The PDK used here is IHP SG13G2 with a modified .lib file: the timing, capacitance and power values were changed, while the .lef, .gds and wire RC files are unchanged. All results below are for the modified .lib, and differ from what the original PDK gives.

==> src/rtl/wb_slot_scheduler.sv <==
// Writeback-slot scheduler for a single regfile write port fed by fixed-latency units.
// Tracks reservations in a shift line and gates issue on slot, RAW and WAW hazards.
module wb_slot_scheduler #(
  parameter int unsigned MAX_LAT = 4,
  parameter int unsigned RW      = 5,
  parameter int unsigned LATW    = $clog2(MAX_LAT + 1)
) (
  input  logic            clk,
  input  logic            rst,
  input  logic            issue_valid,
  input  logic [RW-1:0]   issue_rs,
  input  logic [RW-1:0]   issue_rt,
  input  logic [RW-1:0]   issue_rd,
  input  logic            issue_wben,
  input  logic [LATW-1:0] issue_lat,
  output logic            issue_ready,
  output logic            lat_err,
  output logic            wb_valid,
  output logic [RW-1:0]   wb_rd,
  output logic [LATW-1:0] pending,
  output logic [31:0]     stall_cnt
);

  logic [MAX_LAT:1] res_v_q, res_v_d;
  logic [RW-1:0]    res_rd_q [MAX_LAT:1];
  logic [RW-1:0]    res_rd_d [MAX_LAT:1];
  logic [LATW-1:0]  pending_q, pending_d;
  logic [31:0]      stall_cnt_q, stall_cnt_d;

  logic        lat_bad;
  logic        need_res;
  logic        busy_rs, busy_rt, busy_rd;
  logic        slot_taken;
  logic        fire;
  logic        res_add;
  int unsigned lat_u;

  // Hazard detection is independent of issue_valid so decode can precompute readiness.
  always_comb begin
    lat_u      = 32'(issue_lat);
    lat_bad    = (lat_u == 0) || (lat_u > MAX_LAT);
    need_res   = issue_wben && (issue_rd != '0);
    busy_rs    = 1'b0;
    busy_rt    = 1'b0;
    busy_rd    = 1'b0;
    slot_taken = 1'b0;
    for (int unsigned k = 1; k <= MAX_LAT; k++) begin
      if (res_v_q[k]) begin
        if ((issue_rs != '0) && (res_rd_q[k] == issue_rs)) busy_rs = 1'b1;
        if ((issue_rt != '0) && (res_rd_q[k] == issue_rt)) busy_rt = 1'b1;
        if ((issue_rd != '0) && (res_rd_q[k] == issue_rd)) busy_rd = 1'b1;
        if (k == lat_u + 1) slot_taken = 1'b1;
      end
    end
    issue_ready = !lat_bad && !busy_rs && !busy_rt
                  && !(need_res && busy_rd) && !(need_res && slot_taken);
    lat_err     = issue_valid && lat_bad;
    fire        = issue_valid && issue_ready;
    res_add     = fire && need_res;
  end

  always_comb begin
    res_v_d  = '0;
    res_rd_d = res_rd_q;
    for (int unsigned k = 1; k < MAX_LAT; k++) begin
      res_v_d[k]  = res_v_q[k+1];
      res_rd_d[k] = res_rd_q[k+1];
    end
    res_rd_d[MAX_LAT] = '0;
    // The slot check guarantees the shifted-in entry at issue_lat is empty.
    if (res_add) begin
      for (int unsigned k = 1; k <= MAX_LAT; k++) begin
        if (k == lat_u) begin
          res_v_d[k]  = 1'b1;
          res_rd_d[k] = issue_rd;
        end
      end
    end

    pending_d = pending_q;
    if (res_add && !res_v_q[1]) pending_d = pending_q + LATW'(1);
    else if (!res_add && res_v_q[1]) pending_d = pending_q - LATW'(1);

    stall_cnt_d = stall_cnt_q;
    if (issue_valid && !issue_ready && (stall_cnt_q != '1)) stall_cnt_d = stall_cnt_q + 32'd1;
  end

  always_ff @(posedge clk) begin
    if (rst) begin
      res_v_q     <= '0;
      pending_q   <= '0;
      stall_cnt_q <= '0;
      for (int unsigned k = 1; k <= MAX_LAT; k++) res_rd_q[k] <= '0;
    end else begin
      res_v_q     <= res_v_d;
      res_rd_q    <= res_rd_d;
      pending_q   <= pending_d;
      stall_cnt_q <= stall_cnt_d;
    end
  end

  assign wb_valid  = res_v_q[1];
  assign wb_rd     = res_v_q[1] ? res_rd_q[1] : '0;
  assign pending   = pending_q;
  assign stall_cnt = stall_cnt_q;

endmodule
==> config.mk <==
export PLATFORM = ihp-sg13g2
export DESIGN_NAME = wb_slot_scheduler
export DESIGN_NICKNAME = d
export VERILOG_FILES = /design/src/rtl/wb_slot_scheduler.sv
export SDC_FILE = /design/constraint.sdc
export NUM_CORES = 1
export LEC_CHECK = 0
export BUFFER_PORTS_ARGS = -buffer_cell sg13g2_buf_2
export CELL_PAD_IN_SITES_DETAIL_PLACEMENT = 1
export CELL_PAD_IN_SITES_GLOBAL_PLACEMENT = 2
export CORE_ASPECT_RATIO = 1.1
export CORE_MARGIN = 20
export CORE_UTILIZATION = 35
export DETAILED_ROUTE_END_ITERATION = 10
export GPL_TIMING_DRIVEN = 0
export LIB_FILES = /design/modified/sg13g2_stdcell_typ_1p20V_25C.lib
export PLACE_DENSITY_LB_ADDON = 0.3
export SLEW_MARGIN = 10
export SYNTH_ARGS = -nofsm -noshare
export SYNTH_HDL_FRONTEND = slang
export SYNTH_SLANG_ARGS = --single-unit
==> constraint.sdc <==
create_clock -name clk -period 2.55 [get_ports clk]
set_clock_uncertainty 0.2 [all_clocks]
set_input_delay 0.51 -clock clk [delete_from_list [all_inputs] [get_ports clk]]
set_output_delay 0.51 -clock clk [all_outputs]
set_load 0.01 [all_outputs]
==> ihp-sg13g2_excerpts/config.mk <==
# From ihp-sg13g2/config.mk (excerpt)
# The design's config.mk overrides what is set with ?=.
export DONT_USE_CELLS += \
sg13g2_lgcp_1 \
sg13g2_sighold \
sg13g2_slgcp_1 \
sg13g2_dfrbp_2
export CORE_MARGIN ?= 17.5
export PLACE_DENSITY ?= 0.65
export MIN_ROUTING_LAYER    ?= Metal2
export MAX_ROUTING_LAYER    ?= Metal5
==> ihp-sg13g2_excerpts/tech.lef <==
# From ihp-sg13g2/lef/sg13g2_tech.lef (excerpt)
LAYER Metal1
  TYPE ROUTING ;
  DIRECTION HORIZONTAL ;
  PITCH 0.42 ;
  WIDTH 0.16 ;
END Metal1
LAYER Metal2
  TYPE ROUTING ;
  DIRECTION VERTICAL ;
  PITCH 0.48 ;
  WIDTH 0.20 ;
END Metal2
LAYER Metal3
  TYPE ROUTING ;
  DIRECTION HORIZONTAL ;
  PITCH 0.42 ;
  WIDTH 0.20 ;
END Metal3
LAYER Metal4
  TYPE ROUTING ;
  DIRECTION VERTICAL ;
  PITCH 0.48 ;
  WIDTH 0.20 ;
END Metal4
LAYER Metal5
  TYPE ROUTING ;
  DIRECTION HORIZONTAL ;
  PITCH 0.42 ;
  WIDTH 0.20 ;
END Metal5
# From ihp-sg13g2/lef/sg13g2_stdcell.lef (excerpt)
SITE CoreSite
  CLASS CORE ;
  SIZE 0.48 BY 3.78 ;
END CoreSite
==> ihp-sg13g2_excerpts/setRC.tcl <==
# From ihp-sg13g2/setRC.tcl (excerpt)
# kohm/um and pF/um, for estimates until the routed wires are extracted.
set_layer_rc -layer Metal2 -resistance 2.53519E-03 -capacitance 1.69121E-04
set_layer_rc -layer Metal3 -resistance 1.54329E-03 -capacitance 1.82832E-04
set_layer_rc -layer Metal4 -resistance 6.31424E-04 -capacitance 1.66454E-04
set_layer_rc -layer Metal5 -resistance 6.84051E-04 -capacitance 8.57431E-05
set_wire_rc -signal -resistance 2.07259E-03 -capacitance 1.73072E-04
set_wire_rc -clock -resistance 2.48603E-03 -capacitance 1.44812E-04
==> ihp-sg13g2_excerpts/modified/cells.lib <==
/* modified .lib: these are not the original PDK's values */
/* Excerpt of the modified library that the flow read. It holds, for a selection of cell families,
   the type with the most total area after synthesis. It also covers part of the worst setup path
   after synthesis. Delay tables are given for some arcs of that path, cut to the rows and columns
   near its slews and loads. Where several tables fit an arc's edges, the slowest sets its delay;
   tables that set no delay on this path are left out. The other tables are samples, cut to their
   first index points. Other cells, attributes and tables are omitted. */
/* /design/modified/sg13g2_stdcell_typ_1p20V_25C.lib (modified) */
library (sg13g2_stdcell_typ_1p20V_25C) {
  delay_model : table_lookup;
  capacitive_load_unit (1,pf);
  leakage_power_unit : "1pW";
  time_unit : "1ns";
  voltage_unit : "1V";
  nom_voltage : 1.2;
  power_lut_template (POWER_7x7ds1) {
    variable_1 : input_transition_time;
    variable_2 : total_output_net_capacitance;
  }
  lu_table_template (TIMING_DELAY_7x7ds1) {
    variable_1 : input_net_transition;
    variable_2 : total_output_net_capacitance;
  }
  power_lut_template (passive_POWER_7x1ds1) {
    variable_1 : input_transition_time;
  }
  cell (sg13g2_a21oi_1) {
    area : 9.072;
    cell_leakage_power : 93.8711;
    pin (Y) {
      direction : "output";
      function : "!((A1*A2)+B1)";
    }
    pin (A1) {
      direction : "input";
      capacitance : 0.00310434;
    }
    pin (A2) {
      direction : "input";
      capacitance : 0.00314097;
    }
    pin (B1) {
      direction : "input";
      capacitance : 0.00296464;
    }
  }
  cell (sg13g2_a221oi_1) {
    area : 14.5152;
    pin (Y) {
      direction : "output";
      function : "!((A1*A2)+(B1*B2)+C1)";
      timing () {
        related_pin : "A2";
        timing_sense : negative_unate;
        timing_type : combinational;
        when : "(A1 * B1 * !B2 * !C1)";
        cell_rise (TIMING_DELAY_7x7ds1) {
          index_1 ("0.0186, 0.0966");
          index_2 ("0.001, 0.0234");
          values ( \
            "0.186235, 0.499698", \
            "0.233754, 0.549191" \
          );
        }
      }
    }
    pin (A1) {
      direction : "input";
      capacitance : 0.00305555;
    }
    pin (A2) {
      direction : "input";
      capacitance : 0.00309254;
    }
    pin (B1) {
      direction : "input";
      capacitance : 0.00301227;
    }
    pin (B2) {
      direction : "input";
      capacitance : 0.00311121;
    }
    pin (C1) {
      direction : "input";
      capacitance : 0.00294158;
    }
  }
  cell (sg13g2_and2_1) {
    area : 9.072;
    cell_leakage_power : 77.0616;
    pin (X) {
      direction : "output";
      function : "(A*B)";
      timing () {
        related_pin : "B";
        timing_sense : positive_unate;
        timing_type : combinational;
        cell_fall (TIMING_DELAY_7x7ds1) {
          index_1 ("0.0186, 0.0966");
          index_2 ("0.001, 0.0234");
          values ( \
            "0.071276, 0.136839", \
            "0.112944, 0.17982" \
          );
        }
      }
    }
    pin (A) {
      direction : "input";
      capacitance : 0.00251713;
    }
    pin (B) {
      direction : "input";
      capacitance : 0.00251076;
    }
  }
  cell (sg13g2_buf_4) {
    area : 14.5152;
    cell_leakage_power : 212.533;
    pin (X) {
      direction : "output";
      function : "A";
    }
    pin (A) {
      direction : "input";
      capacitance : 0.00296172;
    }
  }
  cell (sg13g2_buf_8) {
    area : 23.5872;
    pin (X) {
      direction : "output";
      function : "A";
      timing () {
        related_pin : "A";
        timing_sense : positive_unate;
        timing_type : combinational;
        cell_rise (TIMING_DELAY_7x7ds1) {
          index_1 ("0.0186, 0.0966");
          index_2 ("0.001, 0.1872");
          values ( \
            "0.0575465, 0.132572", \
            "0.0964889, 0.172726" \
          );
        }
      }
    }
    pin (A) {
      direction : "input";
      capacitance : 0.00685262;
    }
  }
  cell (sg13g2_dfrbpq_1) {
    area : 48.9888;
    cell_leakage_power : 413.518;
    pin (Q) {
      direction : "output";
      function : "IQ";
      timing () {
        related_pin : "CLK";
        timing_sense : non_unate;
        timing_type : rising_edge;
        cell_rise (TIMING_DELAY_7x7ds1) {
          index_1 ("0.0186, 0.0966");
          index_2 ("0.001, 0.0234, 0.039");
          values ( \
            "0.234468, 0.332334, 0.397308", \
            "0.290824, 0.389553, 0.454701" \
          );
        }
      }
    }
    pin (CLK) {
      direction : "input";
      capacitance : 0.00240962;
      internal_power () {
        rise_power (passive_POWER_7x1ds1) {
          index_1 ("0.0186, 0.0966, 0.174");
          values ( \
            "0.00972118, 0.00938124, 0.00940447" \
          );
        }
      }
    }
    pin (D) {
      direction : "input";
      capacitance : 0.00123507;
    }
    pin (RESET_B) {
      direction : "input";
      capacitance : 0.00442539;
    }
    ff (IQ,IQN) {
      clear : "RESET_B'";
      clocked_on : "CLK";
      next_state : "D";
    }
  }
  cell (sg13g2_inv_1) {
    area : 5.4432;
    cell_leakage_power : 39.062;
    pin (Y) {
      direction : "output";
      function : "!(A)";
    }
    pin (A) {
      direction : "input";
      capacitance : 0.00246601;
    }
  }
  cell (sg13g2_inv_16) {
    area : 34.4736;
    pin (Y) {
      direction : "output";
      function : "!(A)";
      timing () {
        related_pin : "A";
        timing_sense : negative_unate;
        timing_type : combinational;
        cell_rise (TIMING_DELAY_7x7ds1) {
          index_1 ("0.0186, 0.0966");
          index_2 ("0.001, 0.3744");
          values ( \
            "0.0336523, 0.156465", \
            "0.0590856, 0.231093" \
          );
        }
      }
    }
    pin (A) {
      direction : "input";
      capacitance : 0.0374449;
    }
  }
  cell (sg13g2_mux2_1) {
    area : 18.144;
    cell_leakage_power : 187.218;
    pin (X) {
      direction : "output";
      function : "(!S*A0)+(S*A1)";
      timing () {
        related_pin : "A0";
        timing_sense : positive_unate;
        timing_type : combinational;
        cell_rise (TIMING_DELAY_7x7ds1) {
          index_1 ("0.0186, 0.0966");
          index_2 ("0.001, 0.0234");
          values ( \
            "0.0972031, 0.184091", \
            "0.140898, 0.228195" \
          );
        }
      }
      internal_power () {
        related_pin : "S";
        rise_power (POWER_7x7ds1) {
          index_1 ("0.0186, 0.0966, 0.174");
          index_2 ("0.001, 0.0234, 0.039");
          values ( \
            "0.0122536, 0.0127674, 0.0128046", \
            "0.0121303, 0.0126181, 0.0126969", \
            "0.0120882, 0.0124804, 0.0125635" \
          );
        }
      }
    }
    pin (A0) {
      direction : "input";
      capacitance : 0.00214102;
    }
    pin (A1) {
      direction : "input";
      capacitance : 0.00222115;
    }
    pin (S) {
      direction : "input";
      capacitance : 0.00388874;
    }
  }
  cell (sg13g2_nand3_1) {
    area : 9.072;
    cell_leakage_power : 67.1323;
    pin (Y) {
      direction : "output";
      function : "!(A*B*C)";
      timing () {
        related_pin : "A";
        timing_sense : negative_unate;
        timing_type : combinational;
        cell_rise (TIMING_DELAY_7x7ds1) {
          index_1 ("0.0186, 0.0966");
          index_2 ("0.001, 0.0234");
          values ( \
            "0.0374032, 0.130505", \
            "0.0719695, 0.193257" \
          );
        }
      }
    }
    pin (A) {
      direction : "input";
      capacitance : 0.00241901;
    }
    pin (B) {
      direction : "input";
      capacitance : 0.00252797;
    }
    pin (C) {
      direction : "input";
      capacitance : 0.0025025;
    }
  }
  cell (sg13g2_nor2_1) {
    area : 7.2576;
    cell_leakage_power : 68.8265;
    pin (Y) {
      direction : "output";
      function : "!(A+B)";
      timing () {
        related_pin : "A";
        timing_sense : negative_unate;
        timing_type : combinational;
        cell_rise (TIMING_DELAY_7x7ds1) {
          index_1 ("0.0186, 0.0966, 0.174");
          index_2 ("0.001, 0.0234");
          values ( \
            "0.0457232, 0.18848", \
            "0.0715156, 0.222404", \
            "0.0855301, 0.252004" \
          );
        }
      }
    }
    pin (A) {
      direction : "input";
      capacitance : 0.00240214;
    }
    pin (B) {
      direction : "input";
      capacitance : 0.00230606;
    }
  }
  cell (sg13g2_o21ai_1) {
    area : 9.072;
    cell_leakage_power : 112.71;
    pin (Y) {
      direction : "output";
      function : "!((A1+A2)*B1)";
      timing () {
        related_pin : "A1";
        timing_sense : negative_unate;
        timing_type : combinational;
        cell_rise (TIMING_DELAY_7x7ds1) {
          index_1 ("0.0186, 0.0966, 0.174");
          index_2 ("0.001, 0.0234, 0.039");
          values ( \
            "0.070852, 0.237045, 0.350843", \
            "0.101069, 0.271394, 0.385492", \
            "0.120717, 0.300791, 0.415307" \
          );
        }
      }
    }
    pin (A1) {
      direction : "input";
      capacitance : 0.0023938;
    }
    pin (A2) {
      direction : "input";
      capacitance : 0.00237183;
    }
    pin (B1) {
      direction : "input";
      capacitance : 0.00227884;
    }
  }
  cell (sg13g2_or3_1) {
    area : 12.7008;
    cell_leakage_power : 62.1807;
    pin (X) {
      direction : "output";
      function : "(A+B+C)";
    }
    pin (A) {
      direction : "input";
      capacitance : 0.0018419;
    }
    pin (B) {
      direction : "input";
      capacitance : 0.00179462;
    }
    pin (C) {
      direction : "input";
      capacitance : 0.00170619;
    }
  }
  cell (sg13g2_or4_1) {
    area : 14.5152;
    pin (X) {
      direction : "output";
      function : "(A+B+C+D)";
      timing () {
        related_pin : "B";
        timing_sense : positive_unate;
        timing_type : combinational;
        cell_fall (TIMING_DELAY_7x7ds1) {
          index_1 ("0.0186, 0.0966");
          index_2 ("0.001, 0.0234");
          values ( \
            "0.319132, 0.472134", \
            "0.365818, 0.519096" \
          );
        }
      }
    }
    pin (A) {
      direction : "input";
      capacitance : 0.00183737;
    }
    pin (B) {
      direction : "input";
      capacitance : 0.00177298;
    }
    pin (C) {
      direction : "input";
      capacitance : 0.00174972;
    }
    pin (D) {
      direction : "input";
      capacitance : 0.00169143;
    }
  }
  cell (sg13g2_tiehi) {
    area : 7.2576;
    cell_leakage_power : 36.001;
    pin (L_HI) {
      direction : "output";
      function : "1";
    }
  }
  cell (sg13g2_xnor2_1) {
    area : 14.5152;
    pin (Y) {
      direction : "output";
      function : "!(A^B)";
      timing () {
        related_pin : "A";
        timing_sense : positive_unate;
        timing_type : combinational;
        when : "B";
        cell_fall (TIMING_DELAY_7x7ds1) {
          index_1 ("0.0186, 0.0966");
          index_2 ("0.001, 0.0234, 0.039");
          values ( \
            "0.0925509, 0.218335, 0.301895", \
            "0.138754, 0.264802, 0.348556" \
          );
        }
      }
    }
    pin (A) {
      direction : "input";
      capacitance : 0.00584666;
    }
    pin (B) {
      direction : "input";
      capacitance : 0.00529184;
    }
  }
  cell (sg13g2_xor2_1) {
    area : 14.5152;
    cell_leakage_power : 144.157;
    pin (X) {
      direction : "output";
      function : "(A^B)";
      internal_power () {
        related_pin : "B";
        rise_power (POWER_7x7ds1) {
          index_1 ("0.0186, 0.0966, 0.174");
          index_2 ("0.001, 0.0234");
          values ( \
            "0.0108355, 0.010197", \
            "0.00977285, 0.0096882", \
            "0.00953551, 0.0095678" \
          );
        }
      }
    }
    pin (A) {
      direction : "input";
      capacitance : 0.00597508;
    }
    pin (B) {
      direction : "input";
      capacitance : 0.00534103;
    }
  }
}
# results with the modified .lib
# Use of the excerpt's cells after synthesis
# synth_cell_usage
cell_type,count,area_um2
dfrbpq_1,59,2890.3
xor2_1,49,711.2
mux2_1,24,435.5
buf_4,23,333.8
nor2_1,42,304.8
and2_1,31,281.2
a21oi_1,29,263.1
nand3_1,28,254.0
o21ai_1,28,254.0
buf_8,9,212.3
xnor2_1,13,188.7
inv_1,14,76.2
or3_1,6,76.2
or4_1,3,43.5
inv_16,1,34.5
a221oi_1,1,14.5
tiehi,1,7.3
other types (20),141,1620.0
all cells,502,8001.2

# Slew, load and delay along the worst setup path after synthesis
# OpenSTA, ideal clock, no wires.
# synth_path_start
path_kind,in2out
port_arrival_ns,0.5100
# synth_arcs
cell_type,pins,edge_in_out,input_transition_ns,fanout,load_pF,arc_delay_ns
buf_16,A to X,fall to fall,0.0000,9,0.0354,0.0622
xnor2_1,A to Y,fall to fall,0.0226,1,0.0025,0.1031
and2_1,B to X,fall to fall,0.0482,1,0.0030,0.0931
a221oi_1,A2 to Y,fall to rise,0.0260,2,0.0058,0.2580
a21oi_1,A2 to Y,rise to fall,0.2224,1,0.0018,0.1630
or4_1,B to X,fall to fall,0.0883,1,0.0067,0.4001
buf_8,A to X,fall to fall,0.0958,8,0.0551,0.1228
inv_16,A to Y,fall to rise,0.0393,10,0.0480,0.0575
buf_8,A to X,rise to rise,0.0440,10,0.0321,0.0828
# synth_capture
arrival_ns,1.8526
t_required_ns,1.8400
slack_ns,-0.0126

# results with the modified .lib
==> flow_summary.json <==
{
  "yosysWarnings": 1,
  "dieWidth_um": 184.2,
  "dr.pass1.iters": 4,
  "grt_util_metal2": 0.2205,
  "cts_buffer_depth": 2,
  "status": "complete, but fails checks",
  "dpl.hpwl_mm": 15.83,
  "area_growth_pct": 34.69,
  "ios": 65,
  "synth.cell_area_um2": 8002,
  "clk_latency_ns": 0.28,
  "grtUsagemetal3": 0.1009,
  "hp-class": "input pin to register",
  "clk_pin_slew_worst_paths_ns": 0.02,
  "p_int_mw": 2.260,
  "yosys.area_share.simple": 0.2587,
  "irDropWorstVdd_mv": 13.74,
  "antennaDiodeCount": 0,
  "taps": 0,
  "drv_fanout": 1,
  "syn_inst": 502,
  "drive_gt1_frac": 0.2652,
  "setup_ws_ns": -0.3580,
  "grt_max_degree": 17,
  "synth_comb_area_leader": "simple AND/OR/NAND/NOR gates",
  "required_ns": 1.84,
  "muxShareOfSynthArea": 0.05919,
  "fin_nets": 709,
  "grt_pass1_vias": 4134,
  "port_buffers": 47,
  "power.density_nw_per_um2": 251.6,
  "combPwrFrac": 0.107,
  "drc": 0,
  "p_switching_uw": 450.9,
  "routabilityCongestion": 0.4960,
  "grt_pass1_wl_mm": 31.02,
  "root_buffer": "buf_8",
  "final_util": 0.4829,
  "antenna_found_initial": 0,
  "synth_seq_area_share": 0.3612,
  "grt_use_metal4": 0.004205,
  "die_h_um": 198.6,
  "hold_buffers": 0,
  "hold_viol_final": 0,
  "worstSetupEndpointType": "primary output",
  "cts_tree": "built",
  "yosys.area_share.xor_xnor": 0.1125,
  "busiest_layer": "Metal2",
  "max_freq_mhz": 343.9,
  "drt_iter0_drc": 191,
  "routed_wl_mm": 20.88,
  "ant_nets": 0,
  "violations": "max-fanout violations, negative setup slack",
  "post_drt_wl_per_cell_um": 30.26,
  "critPathArrivalTime_ns": 2.20,
  "syn_area_per_cell_um2": 15.94,
  "grt-ovfl-total": 0,
  "die-area_um2": 36570,
  "slew_viol_final": 0,
  "setup_viol_count_final": 42,
  "rows": 41,
  "synth-seq-cells": 59,
  "htree_levels": 4,
  "p_sw_frac": 0.1663,
  "worstSetupStartpointType": "input pin",
  "worstMarginPinSlew_ns": 0.3890,
  "pwr-share-seq": 0.411,
  "synth-compound-area-share": 0.07775,
  "criticalPathCategory": "input pin to primary output",
  "p_clk_frac": 0.482,
  "core-area_um2": 22320,
  "clock-sinks": 59,
  "fin_tns_setup_ns": -4.632,
  "fin_crit_ns": 2.908,
  "relSlewSlack": 0.8449,
  "grtUsageTotal": 0.07769,
  "rsz0062_at_grt": "true",
  "ys_types": 37,
  "holdWs_ns": 0.2185,
  "initial_core_util": 0.3585,
  "power_leakage_nw": 471.9,
  "cp_max_fo": 8,
  "max-cap-violations": 0,
  "timing.final.crit_share": 1.140,
  "vias": 4017,
  "vias_per_cell": 5.822,
  "cts_buffers": 17
}
[final timing paths]
check	from	endpoint	slack [ns]	cells after the start
min	issue_rd[0]	res_rd_q[15]$_SDFF_PP0_	0.22	2
min reg2reg	stall_cnt[25]$_SDFFE_PP0P_	stall_cnt[25]$_SDFFE_PP0P_	0.30	2
max reg2reg	res_rd_q[3]$_SDFF_PP0_	stall_cnt[7]$_SDFFE_PP0P_	-0.23	16
max	issue_rd[2]	issue_ready	-0.36	13
[power by group through the flow]
stage	logic, mW	clock network [mW]	registers (mW)
2_1_floorplan	0.148	0	1.12
3_3_place_gp	0.194	0	1.12
3_5_place_dp	0.211	0	1.12
4_1_cts	0.267	1.33	1.11
5_1_grt	0.308	1.37	1.11
6_report	0.290	1.31	1.11
[worst max-delay path, stage by stage]
cell and delay, ns:
buf_8 0.05, buf_4 0.12, xor2_1 0.16, nor4_1 0.08, a221oi_1 0.25, buf_2 0.14, a21oi_1 0.10, or4_1 0.42
buf_8 0.13, inv_16 0.05, buf_16 0.07, buf_16 0.06, buf_16 0.06
[sequential cells by signal, summed over array words and instances (netlist names)]
name and cells:
stall_cnt 32, res_rd_q 20, res_v_q 4, pending 3
[placed cells by master (no fill, tap or decap), types with 19 or more instances in the layout]
master / n
buf_8: 28
nor2_1: 39
buf_4: 21
o21ai_1: 28
a21oi_1: 24
xor2_1: 49
dfrbpq_1: 55
mux2_1: 24
buf_16: 26
and2_1: 30
tiehi: 59
nand3_1: 28
buf_2: 66
nor2b_1: 20
inv_1: 19
buf_1: 49
[synth_stat cells (all sizes together)]
cell / instances / area, um2
a221oi: 1 / 14.52
xnor2: 13 / 188.7
nand4: 11 / 119.8
nor2b: 20 / 181.4
nor3: 16 / 203.2
and2: 31 / 281.2
buf: 65 / 927.2
nor2: 42 / 304.8
nand3: 28 / 254.0
and3: 5 / 63.50
nor4: 19 / 250.4
xor2: 49 / 711.2
or4: 3 / 43.55
mux4: 1 / 38.10
nand3b: 4 / 50.80
or3: 6 / 76.20
o21ai: 28 / 254.0
or2: 2 / 18.14
a21oi: 30 / 277.6
dfrbpq: 59 / 2890
tiehi: 1 / 7.258
a22oi: 7 / 75.94
mux2: 24 / 435.5
inv: 15 / 110.7
nand2: 12 / 94.35
nand2b: 3 / 27.22
and4: 7 / 101.6
[cell families (layout without fill, tap and decap cells)]
| logic type | after synthesis | after routing |
|---|---|---|
| compound gates | 66 | 66 |
| xor+xnor | 62 | 62 |
| buf+inv | 80 | 210 |
| flops | 59 | 59 |
| mux | 25 | 25 |
| other cells | 1 | 59 |
| simple gates | 209 | 209 |
[through the flow]
stage                     power [mW]  worst slack (ns)  instance area (um2)  instances
after floorplan                1.271           0.06273                 8422        560
after global placement         1.318           -0.3702                 8849        607
after CTS                      2.707           -0.3553                10560        686
after global routing           2.790           -0.5655                10780        690
final                          2.711           -0.3580                10780        690
after detailed placement       1.335            -1.038                 9030        632
[layer usage]
metal	share of wire	up-vias	wire (um)
Metal4	0.030	0	627
Metal5	0	-	0
Metal3	0.37	78	7772
Metal1	-	2061	-
Metal2	0.60	1878	12480
[what timing repair did]
item	in CTS	in global routing
gates resized for setup	68	29
pin swaps	53	27
setup buffers	110	13
cloned	0	0
endpoints found under the setup margin	58	60
[layout make-up]
| cell class | count | area, um2 |
|---|---|---|
| Clock buffer | 17 | 749.3 |
| Clock inverter | 5 | 27.22 |
| Inverter | 15 | 110.7 |
| Fill cell | 1531 | 11540 |
| Buffer | 64 | 1052 |
| Tie cell | 59 | 428.2 |
| Sequential cell | 59 | 2898 |
| Multi-Input combinational cell | 362 | 4215 |
| Timing Repair Buffer | 109 | 1297 |
(Power assumes the default switching activity.)
